`src/rtl/multicycle_control_fsm_if.sv`:
```
// Control bundle between the multi-cycle sequencer and the 16-bit RISC datapath.
// The master side is the sequencer; the slave side is the datapath/memory.
interface multicycle_control_fsm_if #(
  parameter int CNT_W = 16
);
  logic [15:0]      instr;
  logic             mem_ready;
  logic             zero;
  logic [1:0]       ALU_sel;
  logic             ir_load;
  logic             pc_inc;
  logic             pc_load;
  logic             mem_rd;
  logic             mem_wr;
  logic             addr_sel;
  logic             reg_wr;
  logic             wb_sel;
  logic             halted;
  logic [CNT_W-1:0] retired;
  logic [2:0]       state;

  modport master (
    input  instr, mem_ready, zero,
    output ALU_sel, ir_load, pc_inc, pc_load, mem_rd, mem_wr,
           addr_sel, reg_wr, wb_sel, halted, retired, state
  );

  modport slave (
    output instr, mem_ready, zero,
    input  ALU_sel, ir_load, pc_inc, pc_load, mem_rd, mem_wr,
           addr_sel, reg_wr, wb_sel, halted, retired, state
  );
endinterface

```
`src/rtl/multicycle_control_fsm.sv`:
```
// Multi-cycle control unit: FETCH/DECODE/EXEC/MEM/WB sequencing, strobe decode
// and a wrapping retired-instruction counter. Only state and retired are stored.
module multicycle_control_fsm #(
  parameter int CNT_W = 16
) (
  input  logic                   clk,
  input  logic                   rst_n,
  multicycle_control_fsm_if.master bus
);

  typedef enum logic [2:0] {
    S_IDLE   = 3'd0,
    S_FETCH  = 3'd1,
    S_DECODE = 3'd2,
    S_EXEC   = 3'd3,
    S_MEM    = 3'd4,
    S_WB     = 3'd5,
    S_HALT   = 3'd6
  } state_t;

  localparam logic [2:0] OP_RALU  = 3'b000;
  localparam logic [2:0] OP_IALU  = 3'b001;
  localparam logic [2:0] OP_LOAD  = 3'b010;
  localparam logic [2:0] OP_STORE = 3'b011;
  localparam logic [2:0] OP_BEQZ  = 3'b100;
  localparam logic [2:0] OP_JUMP  = 3'b101;
  localparam logic [2:0] OP_NOP   = 3'b110;
  localparam logic [2:0] OP_HALT  = 3'b111;

  localparam logic [1:0] ALU_ADD  = 2'b00;
  localparam logic [1:0] ALU_RFN  = 2'b01;
  localparam logic [1:0] ALU_IFN  = 2'b10;

  state_t           state_reg, state_next;
  logic [CNT_W-1:0] retired_reg;
  logic             retire;
  logic [2:0]       opcode;

  logic [1:0] alu_sel_next;
  logic       ir_load_next, pc_inc_next, pc_load_next;
  logic       mem_rd_next, mem_wr_next, addr_sel_next;
  logic       reg_wr_next, wb_sel_next, halted_next;

  assign opcode = bus.instr[15:13];

  // Function fields are decoded by the ALU decoder, not here.
  logic unused_instr_bits;
  assign unused_instr_bits = ^bus.instr[12:0];

  always_ff @(posedge clk or negedge rst_n) begin
    if (!rst_n) begin
      state_reg   <= S_IDLE;
      retired_reg <= '0;
    end else begin
      state_reg <= state_next;
      if (retire) begin
        retired_reg <= retired_reg + 1'b1;
      end
    end
  end

  always_comb begin
    state_next    = state_reg;
    retire        = 1'b0;
    alu_sel_next  = ALU_ADD;
    ir_load_next  = 1'b0;
    pc_inc_next   = 1'b0;
    pc_load_next  = 1'b0;
    mem_rd_next   = 1'b0;
    mem_wr_next   = 1'b0;
    addr_sel_next = 1'b0;
    reg_wr_next   = 1'b0;
    wb_sel_next   = 1'b0;
    halted_next   = 1'b0;

    case (state_reg)
      S_IDLE: state_next = S_FETCH;

      S_FETCH: begin
        mem_rd_next = 1'b1;
        if (bus.mem_ready) begin
          ir_load_next = 1'b1;
          pc_inc_next  = 1'b1;
          state_next   = S_DECODE;
        end
      end

      S_DECODE: begin
        case (opcode)
          OP_JUMP: begin
            pc_load_next = 1'b1;
            retire       = 1'b1;
            state_next   = S_FETCH;
          end
          OP_NOP: begin
            retire     = 1'b1;
            state_next = S_FETCH;
          end
          OP_HALT: state_next = S_HALT;
          default: state_next = S_EXEC;
        endcase
      end

      S_EXEC: begin
        case (opcode)
          OP_RALU: begin
            alu_sel_next = ALU_RFN;
            state_next   = S_WB;
          end
          OP_IALU: begin
            alu_sel_next = ALU_IFN;
            state_next   = S_WB;
          end
          OP_LOAD, OP_STORE: state_next = S_MEM;
          OP_BEQZ: begin
            pc_load_next = bus.zero;
            retire       = 1'b1;
            state_next   = S_FETCH;
          end
          // Only reachable if instr changes under us; abandon without retiring.
          default: state_next = S_FETCH;
        endcase
      end

      S_MEM: begin
        addr_sel_next = 1'b1;
        mem_rd_next   = (opcode == OP_LOAD);
        mem_wr_next   = (opcode == OP_STORE);
        if (opcode != OP_LOAD && opcode != OP_STORE) begin
          state_next = S_FETCH;
        end else if (bus.mem_ready) begin
          if (opcode == OP_LOAD) begin
            state_next = S_WB;
          end else begin
            retire     = 1'b1;
            state_next = S_FETCH;
          end
        end
      end

      S_WB: begin
        // Hold the EXEC select so the written-back result stays stable.
        case (opcode)
          OP_RALU: alu_sel_next = ALU_RFN;
          OP_IALU: alu_sel_next = ALU_IFN;
          default: alu_sel_next = ALU_ADD;
        endcase
        reg_wr_next = 1'b1;
        wb_sel_next = (opcode == OP_LOAD);
        retire      = 1'b1;
        state_next  = S_FETCH;
      end

      S_HALT: halted_next = 1'b1;

      default: state_next = S_IDLE;
    endcase
  end

  assign bus.ALU_sel  = alu_sel_next;
  assign bus.ir_load  = ir_load_next;
  assign bus.pc_inc   = pc_inc_next;
  assign bus.pc_load  = pc_load_next;
  assign bus.mem_rd   = mem_rd_next;
  assign bus.mem_wr   = mem_wr_next;
  assign bus.addr_sel = addr_sel_next;
  assign bus.reg_wr   = reg_wr_next;
  assign bus.wb_sel   = wb_sel_next;
  assign bus.halted   = halted_next;
  assign bus.retired  = retired_reg;
  assign bus.state    = state_reg;

endmodule

```
`src/flat_wrapper.sv`:
```
// flat-port wrapper written by rule: the top's interface ports become plain ports
module multicycle_control_fsm_flat 
#(
  parameter int CNT_W = 16
)
  (clk, rst_n, bus_instr, bus_mem_ready, bus_zero, bus_ALU_sel, bus_ir_load, bus_pc_inc, bus_pc_load, bus_mem_rd, bus_mem_wr, bus_addr_sel, bus_reg_wr, bus_wb_sel, bus_halted, bus_retired, bus_state);
  multicycle_control_fsm_if #(.CNT_W(CNT_W)) bus_i ();
  input  logic clk;
  input  logic rst_n;
  input wire logic [$bits(bus_i.instr)-1:0] bus_instr;
  input wire logic [$bits(bus_i.mem_ready)-1:0] bus_mem_ready;
  input wire logic [$bits(bus_i.zero)-1:0] bus_zero;
  output wire logic [$bits(bus_i.ALU_sel)-1:0] bus_ALU_sel;
  output wire logic [$bits(bus_i.ir_load)-1:0] bus_ir_load;
  output wire logic [$bits(bus_i.pc_inc)-1:0] bus_pc_inc;
  output wire logic [$bits(bus_i.pc_load)-1:0] bus_pc_load;
  output wire logic [$bits(bus_i.mem_rd)-1:0] bus_mem_rd;
  output wire logic [$bits(bus_i.mem_wr)-1:0] bus_mem_wr;
  output wire logic [$bits(bus_i.addr_sel)-1:0] bus_addr_sel;
  output wire logic [$bits(bus_i.reg_wr)-1:0] bus_reg_wr;
  output wire logic [$bits(bus_i.wb_sel)-1:0] bus_wb_sel;
  output wire logic [$bits(bus_i.halted)-1:0] bus_halted;
  output wire logic [$bits(bus_i.retired)-1:0] bus_retired;
  output wire logic [$bits(bus_i.state)-1:0] bus_state;
  assign bus_i.instr = bus_instr;
  assign bus_i.mem_ready = bus_mem_ready;
  assign bus_i.zero = bus_zero;
  assign bus_ALU_sel = bus_i.ALU_sel;
  assign bus_ir_load = bus_i.ir_load;
  assign bus_pc_inc = bus_i.pc_inc;
  assign bus_pc_load = bus_i.pc_load;
  assign bus_mem_rd = bus_i.mem_rd;
  assign bus_mem_wr = bus_i.mem_wr;
  assign bus_addr_sel = bus_i.addr_sel;
  assign bus_reg_wr = bus_i.reg_wr;
  assign bus_wb_sel = bus_i.wb_sel;
  assign bus_halted = bus_i.halted;
  assign bus_retired = bus_i.retired;
  assign bus_state = bus_i.state;
  multicycle_control_fsm #(.CNT_W(CNT_W)) u_core (.clk(clk), .rst_n(rst_n), .bus(bus_i));
endmodule
```
`config.mk`:
```
export PLATFORM = asap7
export DESIGN_NAME = multicycle_control_fsm_flat
export DESIGN_NICKNAME = d
export VERILOG_FILES = /design/src/rtl/multicycle_control_fsm_if.sv /design/src/rtl/multicycle_control_fsm.sv /design/src/flat_wrapper.sv
export SDC_FILE = /design/constraint.sdc
export NUM_CORES = 1
export LEC_CHECK = 0
export BUFFER_PORTS_ARGS = -buffer_cell BUFx2_ASAP7_75t_R
export CORE_AREA = 0.8 0.8 6.7 6.9
export CORNER = TC
export CTS_CLUSTER_DIAMETER = 25
export DETAILED_ROUTE_END_ITERATION = 6
export DIE_AREA = 0 0 7.5 7.7
export PLACE_DENSITY = 0.84
export SKIP_CTS_REPAIR_TIMING = 1
export SYNTH_ARGS = -nofsm -noshare
export SYNTH_HDL_FRONTEND = slang
export SYNTH_SLANG_ARGS = --single-unit
```
`constraint.sdc`:
```
# times in ps, capacitances in fF
create_clock -name clk -period 410 [get_ports clk]
set_input_delay 82 -clock clk [delete_from_list [all_inputs] [get_ports clk]]
set_output_delay 82 -clock clk [all_outputs]
set_load 5 [all_outputs]
```
-- Yosys cells after proc, flatten, opt, wreduce, memory -nomap -nowiden
Cells that the tools add are included.
Widths: inputs -> output; s select.
- bits in registers: 19
- output and inout port bits: 30
- add/sub/neg operators: 1
- eq/ne operators: 17
- multiplexer cells: 26
- bitwise logic cells: 1
- reduce and logical (&&, ||, !) cells: 9
- operators with widths (operator ; number):
    $eq 3x3->1 const B ; 7
    $pmux 3 s6 ; 1
    $add 16x1->16 const B ; 1
    $mux 1 ; 14
    $eq 3x2->1 const B ; 4
    $mux 3 ; 4
    $pmux 3 s2 ; 2
    $reduce_or 2->1 ; 5
    $ne 3x2->1 const B ; 3
    $eq 3x1->1 const B ; 2
    $logic_not 3->1 ; 2
    $pmux 1 s2 ; 2
    $pmux 1 s4 ; 1
    $pmux 2 s2 ; 1
    $reduce_and 3->1 ; 1
    $mux 2 ; 1
    $ne 2x2->1 const B ; 1
    $logic_and 1x1->1 ; 1
    $not 1->1 ; 1

-- Depth between registers and ports, before layout
Gate-level depths: netlist of run 1.
- word-level depth: 5
- gate-level depth with buffers: 7
- gate-level depth less buffers: 6

-- Least setup slack after synthesis of run 1
OpenSTA, ideal clock, no wires.
- path kind: input -> register
- start: input bus_instr[13]
- end: register u_core.retired_reg[14], in the netlist u_core.bus.retired[14]
- arrival time: 308.7 ps
- setup slack: 73.3 ps
- stages: 7
- cells stage by stage: BUFx6f > AND3x4 > AND4x2 > AOI221x1 > BUFx6f > OR4x1 > XNOR2x1
- cells in the longest elaborated chain, start to end: 5
- elaborated cells on any way between the ends: 14
- those cells by class: eq/ne: 6; mux: 6; reduce/logical: 2
- ends and longest elaborated chain (item ; line ; RTL):
    start, declared ; flat_wrapper.sv:10 ; input wire logic [$bits(bus_i.instr)-1:0] bus_instr;
    $eq 3x2->1 ; multicycle_control_fsm.sv:132 ; if (opcode == OP_LOAD) begin
    $mux 1 ; multicycle_control_fsm.sv:132 ;
    $mux 1 ; multicycle_control_fsm.sv:131 ; end else if (bus.mem_ready) begin
    $mux 1 ; multicycle_control_fsm.sv:129 ; if (opcode != OP_LOAD && opcode != OP_STORE) begin
    $pmux 1 s4 (*) ; multicycle_control_fsm.sv:76 ; case (state_reg)
    end signal, assigned ; multicycle_control_fsm.sv:57 ; retired_reg <= retired_reg + 1'b1;
    end, declared ; multicycle_control_fsm.sv:35 ; logic [CNT_W-1:0] retired_reg;
Every way passes the cells marked *; elsewhere a longest branch is shown, timed or not.
A chain may end at the register's enable or synchronous reset.

-- Final worst setup path of run 1
- start: register u_core.state_reg[1], in the netlist u_core.bus.state[1]
- end: output bus_ALU_sel[1]
- cells in the longest elaborated chain, start to end: 3
- elaborated cells on any way between the ends: 4
- those cells by class: eq/ne: 2; mux: 1; reduce/logical: 1
- ends and longest elaborated chain (item ; line ; RTL):
    start, declared ; multicycle_control_fsm.sv:34 ; state_t state_reg, state_next;
    start signal, assigned ; multicycle_control_fsm.sv:55 ; state_reg <= state_next;
    $eq 3x2->1 or $eq 3x3->1 (tied branches) ; multicycle_control_fsm.sv:76 ;
    $reduce_or 2->1 (no line) (*) ; -- ;
    $mux 2 (*) ; -- ;
    end, declared ; flat_wrapper.sv:13 ; output wire logic [$bits(bus_i.ALU_sel)-1:0] bus_ALU_sel;
Marked as above.

==> results.py, run 1 <==
metrics = {
    "cells_and_area": {
        "layout.nets": 202,
        "largest_register_ff_count": 16,
        "multiInputGateArea_sq_um": 8.54,
        "nFillCells": 188,
        "synthToLayoutAreaGrowth_pct": 24.1,
        "seqCellArea_sq_um": 7.20,
        "drive_gt1_share_pct": 37.6,
        "final_util_pct": 63.8,
        "stdcell_count": 225,
        "n_antenna_cell": 0,
    },
    "setup_path": {
        "startpoint_type": "register",
        "crit_path_end_kind": "output port",
        "crit_fanout": 9,
        "worstPathRequired_ps": 328,
        "worstSetupPathType": "register to output port",
        "cp.arrival_ps": 298,
    },
    "route": {
        "firstDrtPassIters": 2,
        "routed_wl_microns": 321,
        "wl_m2_microns": 104,
        "vias_per_cell": 5.77,
        "route.m3.wl_microns": 168,
        "vias": 1299,
        "dr_wl_m4_microns": 29,
        "wl_per_cell_microns": 1.43,
        "antenna_left": 0,
        "drc": 0,
        "drt_iter0_markers": 16,
    },
    "cts": {
        "clockRootBuffer": "BUFx2",
        "cts_tree": "done",
        "ctsHtreeMaxLevel": 1,
        "clk_latency_ps": 46,
        "cts.sinks": 19,
        "clkTransAtPathRegs_ps": 33,
        "numCtsBuffers": 3,
        "clk_path_buf_depth": 2,
    },
    "floorplan": {
        "placementRows": 22,
        "start_util_pct": 51.4,
        "core_sq_um": 35.0,
        "die_w_microns": 7.50,
        "fp.dieH_microns": 7.70,
        "num_io_pins": 50,
        "die_area_sq_um": 57.8,
    },
    "timing": {
        "grt_setup_unrepaired": "no",
        "fmax_mhz": 2630,
        "finalCritPeriodShare_pct": 92.6,
        "drv_slew": 0,
        "maxSlewHeadroom_pct": 75.1,
        "fin_tns_setup_ps": 0,
        "finalHoldViolCount": 0,
        "finalClockSkew_ps": 4.32,
        "fin_crit_ps": 380,
        "worst_pin_slew_ps": 79.7,
        "setup_violations": 0,
        "timing.hold.ws_ps": 38.8,
    },
    "place": {
        "globalplace.congestion": 0.487,
        "dp_cells": 221,
        "port_buffers": 36,
        "dpl.hpwl_microns": 258,
    },
    "yosys": {
        "avgSynthCellArea_sq_um": 0.139,
        "synth_ff_type": "DFFASRHQNx1",
        "async_flop_share_pct": 100,
        "yosysWarnings": 1,
        "ys_ff_latch": 19,
        "yosysSeqAreaShare_pct": 40.1,
        "synthesis.area_sq_um": 18.0,
        "synth_cells": 129,
        "netlist-cell-type-count": 30,
    },
    "global_routing": {
        "gr-total-overflow": 0,
        "use_m4_pct": 1.65,
        "grt_pass1_vias": 1223,
        "grt_util_m3_pct": 15.3,
        "grt_max_degree": 20,
        "use_m2_pct": 15.3,
        "busiest_layer": "M3",
        "track_usage_pct": 7.33,
        "grt_first_pass_wirelength_microns": 552,
    },
    "flow_run": {
        "maxCapViolations": 0,
    },
    "power": {
        "p_leak_nw": 17.1,
        "ir_drop_uv": 7610,
        "finalPower_w": 0.000242,
        "pwr_density_cell_nw_per_um2": 10800,
    },
    "outcome": {
        "run_status": "finished clean",
    },
    "hold_path": {
        "hold_path.class": "input pin to async pin",
    },
}
-- power by group --
part           switching (W)  internal, W
combinational      0.0000803    0.0000519
sequential         0.0000164    0.0000589
clock              0.0000167    0.0000178
-- metal layers --
layer	vias to the layer above	share of wire (%)
M7	-	0
M6	0	0
M5	0	5.6
M4	26	9.0
M3	94	52
M2	680	32
M1	499	-
-- Yosys cell counts, types with 2 or more instances --
cell | count | area, sq um
INVx1 | 24 | 1.05
DFFASRHQNx1 | 19 | 7.20
AND3x1 | 9 | 0.787
AND2x2 | 7 | 0.612
AO21x1 | 7 | 0.612
OR3x1 | 7 | 0.612
OR4x1 | 7 | 0.714
XNOR2x1 | 7 | 1.22
XNOR2x2 | 6 | 0.962
AND4x1 | 4 | 0.408
BUFx6f | 4 | 0.583
INVx2 | 3 | 0.175
OAI21x1 | 3 | 0.350
AOI221x1 | 2 | 0.408
BUFx2 | 2 | 0.146
BUFx4f | 2 | 0.233
OA21x2 | 2 | 0.204
OR5x2 | 2 | 0.262
-- cell type report --
| type | instances | share of cell area, % |
|---|---|---|
| clock buffers | 4 | 1.90 |
| inverters | 27 | 5.49 |
| multi-input cells | 74 | 38.3 |
| flip-flops and latches | 19 | 32.3 |
| well taps | 44 | 5.75 |
| tie cells | 19 | 3.73 |
| repair buffers | 38 | 12.5 |
-- worst max-delay path, stage by stage, from the launching register on --
cell and delay (ps):
DFFASRHQNx1 87, INVx2 30, OR3x1 41, INVx2 14
OA211x2 30, AND2x2 21, BUFx2 26
-- cell families after synthesis --
kind of cell / count (synthesis) / synth area share (%)
buffers and inverters: 35 / 12.2
AND/OR/NAND/NOR: 44 / 24.3
AO/OA/AOI/OAI: 16 / 10.1
other: 1 / 0.243
flip-flops: 19 / 40.1
XOR/XNOR: 14 / 13.1
-- cell usage in the layout, fill, tap and decap left out, drive strengths merged, types with 2 or more instances in the layout --
| cell type | instances |
|---|---|
| AND2 | 7 |
| AND3 | 10 |
| AND4 | 5 |
| AO21 | 7 |
| AOI221 | 2 |
| BUF | 42 |
| DFFASRHQN | 19 |
| INV | 27 |
| OA21 | 2 |
| OAI21 | 3 |
| OR3 | 7 |
| OR4 | 8 |
| OR5 | 3 |
| TIEHI | 19 |
| XNOR2 | 13 |
-- final timing paths --
kind	startpoint	depth (start not counted)	slack, ps	to
max	u_core.bus.state[1]	6	30	bus_ALU_sel[1]
min	rst_n	1	39	u_core.bus.retired[10]
max reg2reg	u_core.bus.state[2]	6	77	u_core.bus.retired[12]
min reg2reg	u_core.bus.retired[15]	2	64	u_core.bus.retired[15]
max in group asynchronous	rst_n	1	348	u_core.bus.retired[4]
min in group clk	u_core.bus.retired[15]	2	64	u_core.bus.retired[15]
-- per-stage QoR --
step | area (sq um) | setup WS [ps]
3_3_place_gp | 21.9 | 70.0
3_5_place_dp | 21.9 | 68.7
5_1_grt | 22.3 | 17.7
6_report | 22.3 | 30.4
4_1_cts | 22.3 | 31.3
2_1_floorplan | 18.8 | 73.3
No activity file was read; power rests on OpenSTA's default activity.
==> run 2: changes to the inputs <==
--- a/config.mk
+++ b/config.mk
@@ -6,12 +6,12 @@
 export NUM_CORES = 1
 export LEC_CHECK = 0
 export BUFFER_PORTS_ARGS = -buffer_cell BUFx2_ASAP7_75t_R
-export CORE_AREA = 0.8 0.8 6.7 6.9
+export CORE_AREA = 0.8 0.8 6.9 7.1
 export CORNER = TC
 export CTS_CLUSTER_DIAMETER = 25
 export DETAILED_ROUTE_END_ITERATION = 6
-export DIE_AREA = 0 0 7.5 7.7
-export PLACE_DENSITY = 0.84
+export DIE_AREA = 0 0 7.7 7.9
+export PLACE_DENSITY = 0.79
 export SKIP_CTS_REPAIR_TIMING = 1
 export SYNTH_ARGS = -nofsm -noshare
 export SYNTH_HDL_FRONTEND = slang
==> constraint.sdc (replaced) <==
# times in ps, capacitances in fF
create_clock -name clk -period 430 [get_ports clk]
set_input_delay 86 -clock clk [delete_from_list [all_inputs] [get_ports clk]]
set_output_delay 86 -clock clk [all_outputs]
set_load 5 [all_outputs]
==> results.py, run 2 (same netlist as run 1, synthesis figures left out) <==
metrics = {
    "outcome": {
        "run_status": "finished clean",
    },
    "timing": {
        "drv_slew": 0,
        "maxSlewHeadroom_pct": 60.3,
        "fin_tns_setup_ps": 0,
        "setup_violations": 0,
        "finalClockSkew_ps": 3.70,
        "fmax_mhz": 2620,
        "finalHoldViolCount": 0,
        "fin_crit_ps": 382,
        "grt_setup_unrepaired": "no",
        "finalCritPeriodShare_pct": 88.8,
        "fin_ws_ps": 48.3,
        "worst_pin_slew_ps": 127,
    },
    "setup_path": {
        "cpMostUsedCell": "INVx2",
        "startpoint_type": "register",
        "crit_path_end_kind": "output port",
        "worstSetupPathType": "register to output port",
        "cp.arrival_ps": 296,
        "max_stage_delay_ps": 86,
        "r2r_slack_ps": 72,
        "crit_fanout": 9,
        "crit_path_top_delay_cell": "DFFASRHQNx1",
        "path_cells": "INVx2 -> OR3x1 -> INVx2 -> OA211x2 -> AND2x2 -> BUFx2",
        "worstPathRequired_ps": 344,
    },
    "power": {
        "power.share.combinational_pct": 55.1,
        "switchingPower_w": 0.000108,
        "pwr-share-clk_pct": 14.2,
        "ir_drop_uv": 3280,
        "pwr_density_cell_nw_per_um2": 10300,
        "finalPower_w": 0.000231,
        "pwr-share-seq_pct": 30.7,
        "internal-power_w": 0.000123,
        "p_leak_nw": 17.1,
        "switching_share_pct": 46.9,
    },
    "place": {
        "globalplace.congestion": 0.490,
        "dpl.hpwl_microns": 260,
        "dp_slack_ps": 48.6,
        "port_buffers": 36,
    },
    "cts": {
        "cts_tree": "done",
        "numCtsBuffers": 3,
        "clk_path_buf_depth": 2,
        "clkTransAtPathRegs_ps": 32,
        "clockRootBuffer": "BUFx2",
        "clk_latency_ps": 45,
        "ctsHtreeMaxLevel": 1,
        "cts.sinks": 19,
    },
    "route": {
        "firstDrtPassIters": 2,
        "drc": 0,
        "vias_per_cell": 5.70,
        "wl_per_cell_microns": 1.43,
        "drt_iter0_markers": 24,
        "routed_wl_microns": 325,
        "antenna_left": 0,
        "vias": 1295,
    },
    "global_routing": {
        "grt_pass1_vias": 1304,
        "gr-total-overflow": 0,
        "grt_max_degree": 20,
        "grt_first_pass_wirelength_microns": 562,
        "track_usage_pct": 7.32,
    },
    "cells_and_area": {
        "drive_gt1_share_pct": 37.6,
        "layout_commonest_cell": "BUFx2",
        "largest_register_ff_count": 16,
        "n_antenna_cell": 0,
        "mostFrequentLayoutCells": "BUFx2 (39), INVx1 (24), DFFASRHQNx1 (19), TIEHIx1 (19), AND3x1 (9)",
        "layout.nets": 202,
        "final_util_pct": 59.5,
        "synthToLayoutAreaGrowth_pct": 24.4,
    },
    "hold_path": {
        "hold_path.class": "input pin to async pin",
    },
    "flow_run": {
        "maxCapViolations": 0,
    },
    "floorplan": {
        "start_util_pct": 47.9,
        "placementRows": 23,
        "core_sq_um": 37.6,
        "die_w_microns": 7.70,
        "num_io_pins": 50,
        "die_area_sq_um": 60.8,
        "fp.dieH_microns": 7.90,
    },
}
==> run 2: metrics by stage <==
step | std cells | area (sq um) | hold slack [ps]
detailed placement | 223 | 21.9 | 67.0
floorplan | 147 | 18.8 | 64.8
global placement | 223 | 21.9 | 65.8
global route | 227 | 22.4 | 42.5
finish | 227 | 22.4 | 44.7
CTS | 227 | 22.4 | 43.8
==> run 2: final cells by class <==
| type | count | area (sq um) |
|---|---|---|
| tie | 19 | 0.831 |
| fill | 206 | 15.2 |
| inverter | 27 | 1.22 |
| multi-input combinational | 74 | 8.54 |
| sequential | 19 | 7.20 |
| timing repair buffer | 38 | 2.80 |
| tap | 46 | 1.34 |
| clock buffer | 4 | 0.423 |
==> run 2: metal layers <==
layer	wire [microns]	vias to the layer above	track usage [%]
M7	0	-	0
M6	0	0	0
M5	21	0	3.69
M4	24	27	1.81
M3	170	72	15.4
M2	109	698	14.9
M1	-	498	-
==> run 2: power groups by stage <==
stage          logic (W)  clock network (W)  registers [W]
5_1_grt         0.000133          0.0000349      0.0000722
6_report        0.000127          0.0000327      0.0000710
3_3_place_gp    0.000126                  0      0.0000719
2_1_floorplan   0.000106                  0      0.0000696
4_1_cts         0.000128          0.0000335      0.0000709
3_5_place_dp    0.000128                  0      0.0000724
==> run 2: worst paths after layout <==
path,endpoint,startpoint,depth (start not counted)
max,bus_ALU_sel[1],u_core.bus.state[1],6
min in group clk,u_core.bus.retired[15],u_core.bus.retired[15],2
min,u_core.bus.retired[9],rst_n,1
max in group asynchronous,u_core.bus.retired[0],rst_n,1
min reg2reg,u_core.bus.retired[15],u_core.bus.retired[15],2
max reg2reg,u_core.bus.retired[2],u_core.bus.state[2],6
==> run 2: critical path, delay by kind of cell (launching register included) <==
family                 cells  cell delay [ps]
buffers and inverters      3               71
AOI/OAI and AO/OA          1               30
DFF                        1               86
and+or+nand+nor            2               62
==> run 3: changes to the inputs <==
==> constraint.sdc (replaced) <==
# times in ps, capacitances in fF
create_clock -name clk -period 430 [get_ports clk]
set_input_delay 21.5 -clock clk [delete_from_list [all_inputs] [get_ports clk]]
set_output_delay 21.5 -clock clk [all_outputs]
set_load 5 [all_outputs]
==> results.py, run 3 (same netlist as run 1, synthesis figures left out) <==
metrics = {
    "outcome": {
        "run_status": "finished clean",
    },
    "global_routing": {
        "gr-total-overflow": 0,
        "use_m4_pct": 1.39,
        "track_usage_pct": 6.91,
        "grt_pass1_vias": 1297,
        "grt_max_degree": 20,
        "use_m2_pct": 13.7,
        "grt_util_m3_pct": 15.4,
        "grt_first_pass_wirelength_microns": 542,
        "busiest_layer": "M3",
    },
    "timing": {
        "fin_tns_setup_ps": 0,
        "fmax_mhz": 2750,
        "finalClockSkew_ps": 4.10,
        "setup_violations": 0,
        "maxSlewHeadroom_pct": 63.9,
        "grt_setup_unrepaired": "no",
        "timing.hold.ws_ps": 10.9,
        "finalCritPeriodShare_pct": 84.5,
        "fin_ws_ps": 66.9,
        "fin_crit_ps": 363,
        "finalHoldViolCount": 0,
        "drv_slew": 0,
        "worst_pin_slew_ps": 116,
    },
    "setup_path": {
        "cp.arrival_ps": 392,
        "max_stage_delay_ps": 89,
        "worstSetupPathType": "register to register",
        "path_cells": "INVx2 -> AND3x1 -> AOI221x1 -> BUFx3 -> OR4x1 -> XNOR2x2",
        "crit_path_end_kind": "register",
        "worstPathRequired_ps": 459,
        "path_delay_family": "flip-flops",
        "crit_path_top_delay_cell": "DFFASRHQNx1",
        "worst-path-buf-inv": 2,
        "crit_fanout": 11,
        "startpoint_type": "register",
    },
    "place": {
        "port_buffers": 36,
        "globalplace.congestion": 0.490,
        "dp_slack_ps": 76.3,
        "dpl.hpwl_microns": 257,
        "placed_cell_area_sq_um": 22.0,
    },
    "route": {
        "dr_wl_m4_microns": 25,
        "route.m3.wl_microns": 171,
        "drc": 0,
        "wl_m2_microns": 110,
        "antenna_left": 0,
        "vias_per_cell": 5.93,
        "firstDrtPassIters": 2,
        "vias": 1364,
        "routed_wl_microns": 326,
        "wl_per_cell_microns": 1.42,
        "drt_iter0_markers": 10,
    },
    "cts": {
        "clk_latency_ps": 45,
        "cts_tree": "done",
        "ctsHtreeMaxLevel": 1,
        "clockRootBuffer": "BUFx2",
        "clkTransAtPathRegs_ps": 32,
        "clk_path_buf_depth": 2,
        "cts.sinks": 19,
        "numCtsBuffers": 3,
    },
    "floorplan": {
        "start_util_pct": 47.9,
        "core_sq_um": 37.6,
        "die_w_microns": 7.70,
        "placementRows": 23,
        "num_io_pins": 50,
        "fp.dieH_microns": 7.90,
        "die_area_sq_um": 60.8,
    },
    "cells_and_area": {
        "synthToLayoutAreaGrowth_pct": 25.0,
        "drive_gt1_share_pct": 38.6,
        "nFillCells": 208,
        "layout.nets": 205,
        "largest_register_ff_count": 16,
        "n_antenna_cell": 0,
        "mostFrequentLayoutCells": "BUFx2 (42), INVx1 (24), DFFASRHQNx1 (19), TIEHIx1 (19), AND3x1 (9)",
        "design_area_sq_um": 22.5,
        "layout_commonest_cell": "BUFx2",
    },
    "power": {
        "p_leak_nw": 17.2,
        "ir_drop_uv": 3150,
        "finalPower_w": 0.000225,
        "pwr_density_cell_nw_per_um2": 10000,
    },
    "hold_path": {
        "hold_path.class": "input pin to async pin",
    },
    "flow_run": {
        "maxCapViolations": 0,
    },
}
==> run 3: cell count changes in the layout (fill, tap and decap cells not counted) <==
cell    delta
BUFx3      +1
BUFx10     -1
BUFx2      +3
==> run 3: worst min-delay path, delay by kind of cell <==
kind | cells | cell delay (ps)
buffers and inverters | 3 | 73
==> run 3: path summary, 6_finish.rpt <==
check,cells past startpoint,from,slack (ps),end
hold reg to reg,2,u_core.bus.retired[15],64,u_core.bus.retired[15]
min in group clk,3,bus_instr[15],12,u_core.bus.state[0]
setup / recovery,6,u_core.bus.state[1],67,u_core.bus.retired[5]
hold / removal,3,rst_n,11,u_core.bus.retired[10]
setup reg to reg,6,u_core.bus.state[1],67,u_core.bus.retired[5]
max in group asynchronous,3,rst_n,395,u_core.bus.retired[2]
==> run 3: area by class of cell <==
| cell class | count | area (sq um) | area share [%] |
|---|---|---|---|
| sequential | 19 | 7.20 | 32.1 |
| timing repair buffer | 41 | 3.03 | 13.5 |
| multi-input combinational | 74 | 8.54 | 38.0 |
| tap | 46 | 1.34 | 5.97 |
| clock buffer | 4 | 0.292 | 1.30 |
| inverter | 27 | 1.22 | 5.45 |
| tie | 19 | 0.831 | 3.70 |
==> run 3: metrics by stage <==
stage	utilization [%]	instances
after global routing	59.8	230
final	59.8	230
after CTS	59.4	228
after global placement	58.7	224
after floorplan	-	147
after detailed placement	58.7	224
==> run 3: metal layers <==
metal	vias up	part of all wire, %
M6	0	0
M3	85	52
M4	27	7.7
M2	750	34
M1	502	-
M7	-	0
M5	0	5.5
==> run 3: report_power, final <==
group | switching, W | internal [W] | total [W]
Sequential | 0.0000132 | 0.0000562 | 0.0000694
Combinational | 0.0000798 | 0.0000508 | 0.000131
Clock | 0.0000155 | 0.00000952 | 0.0000250
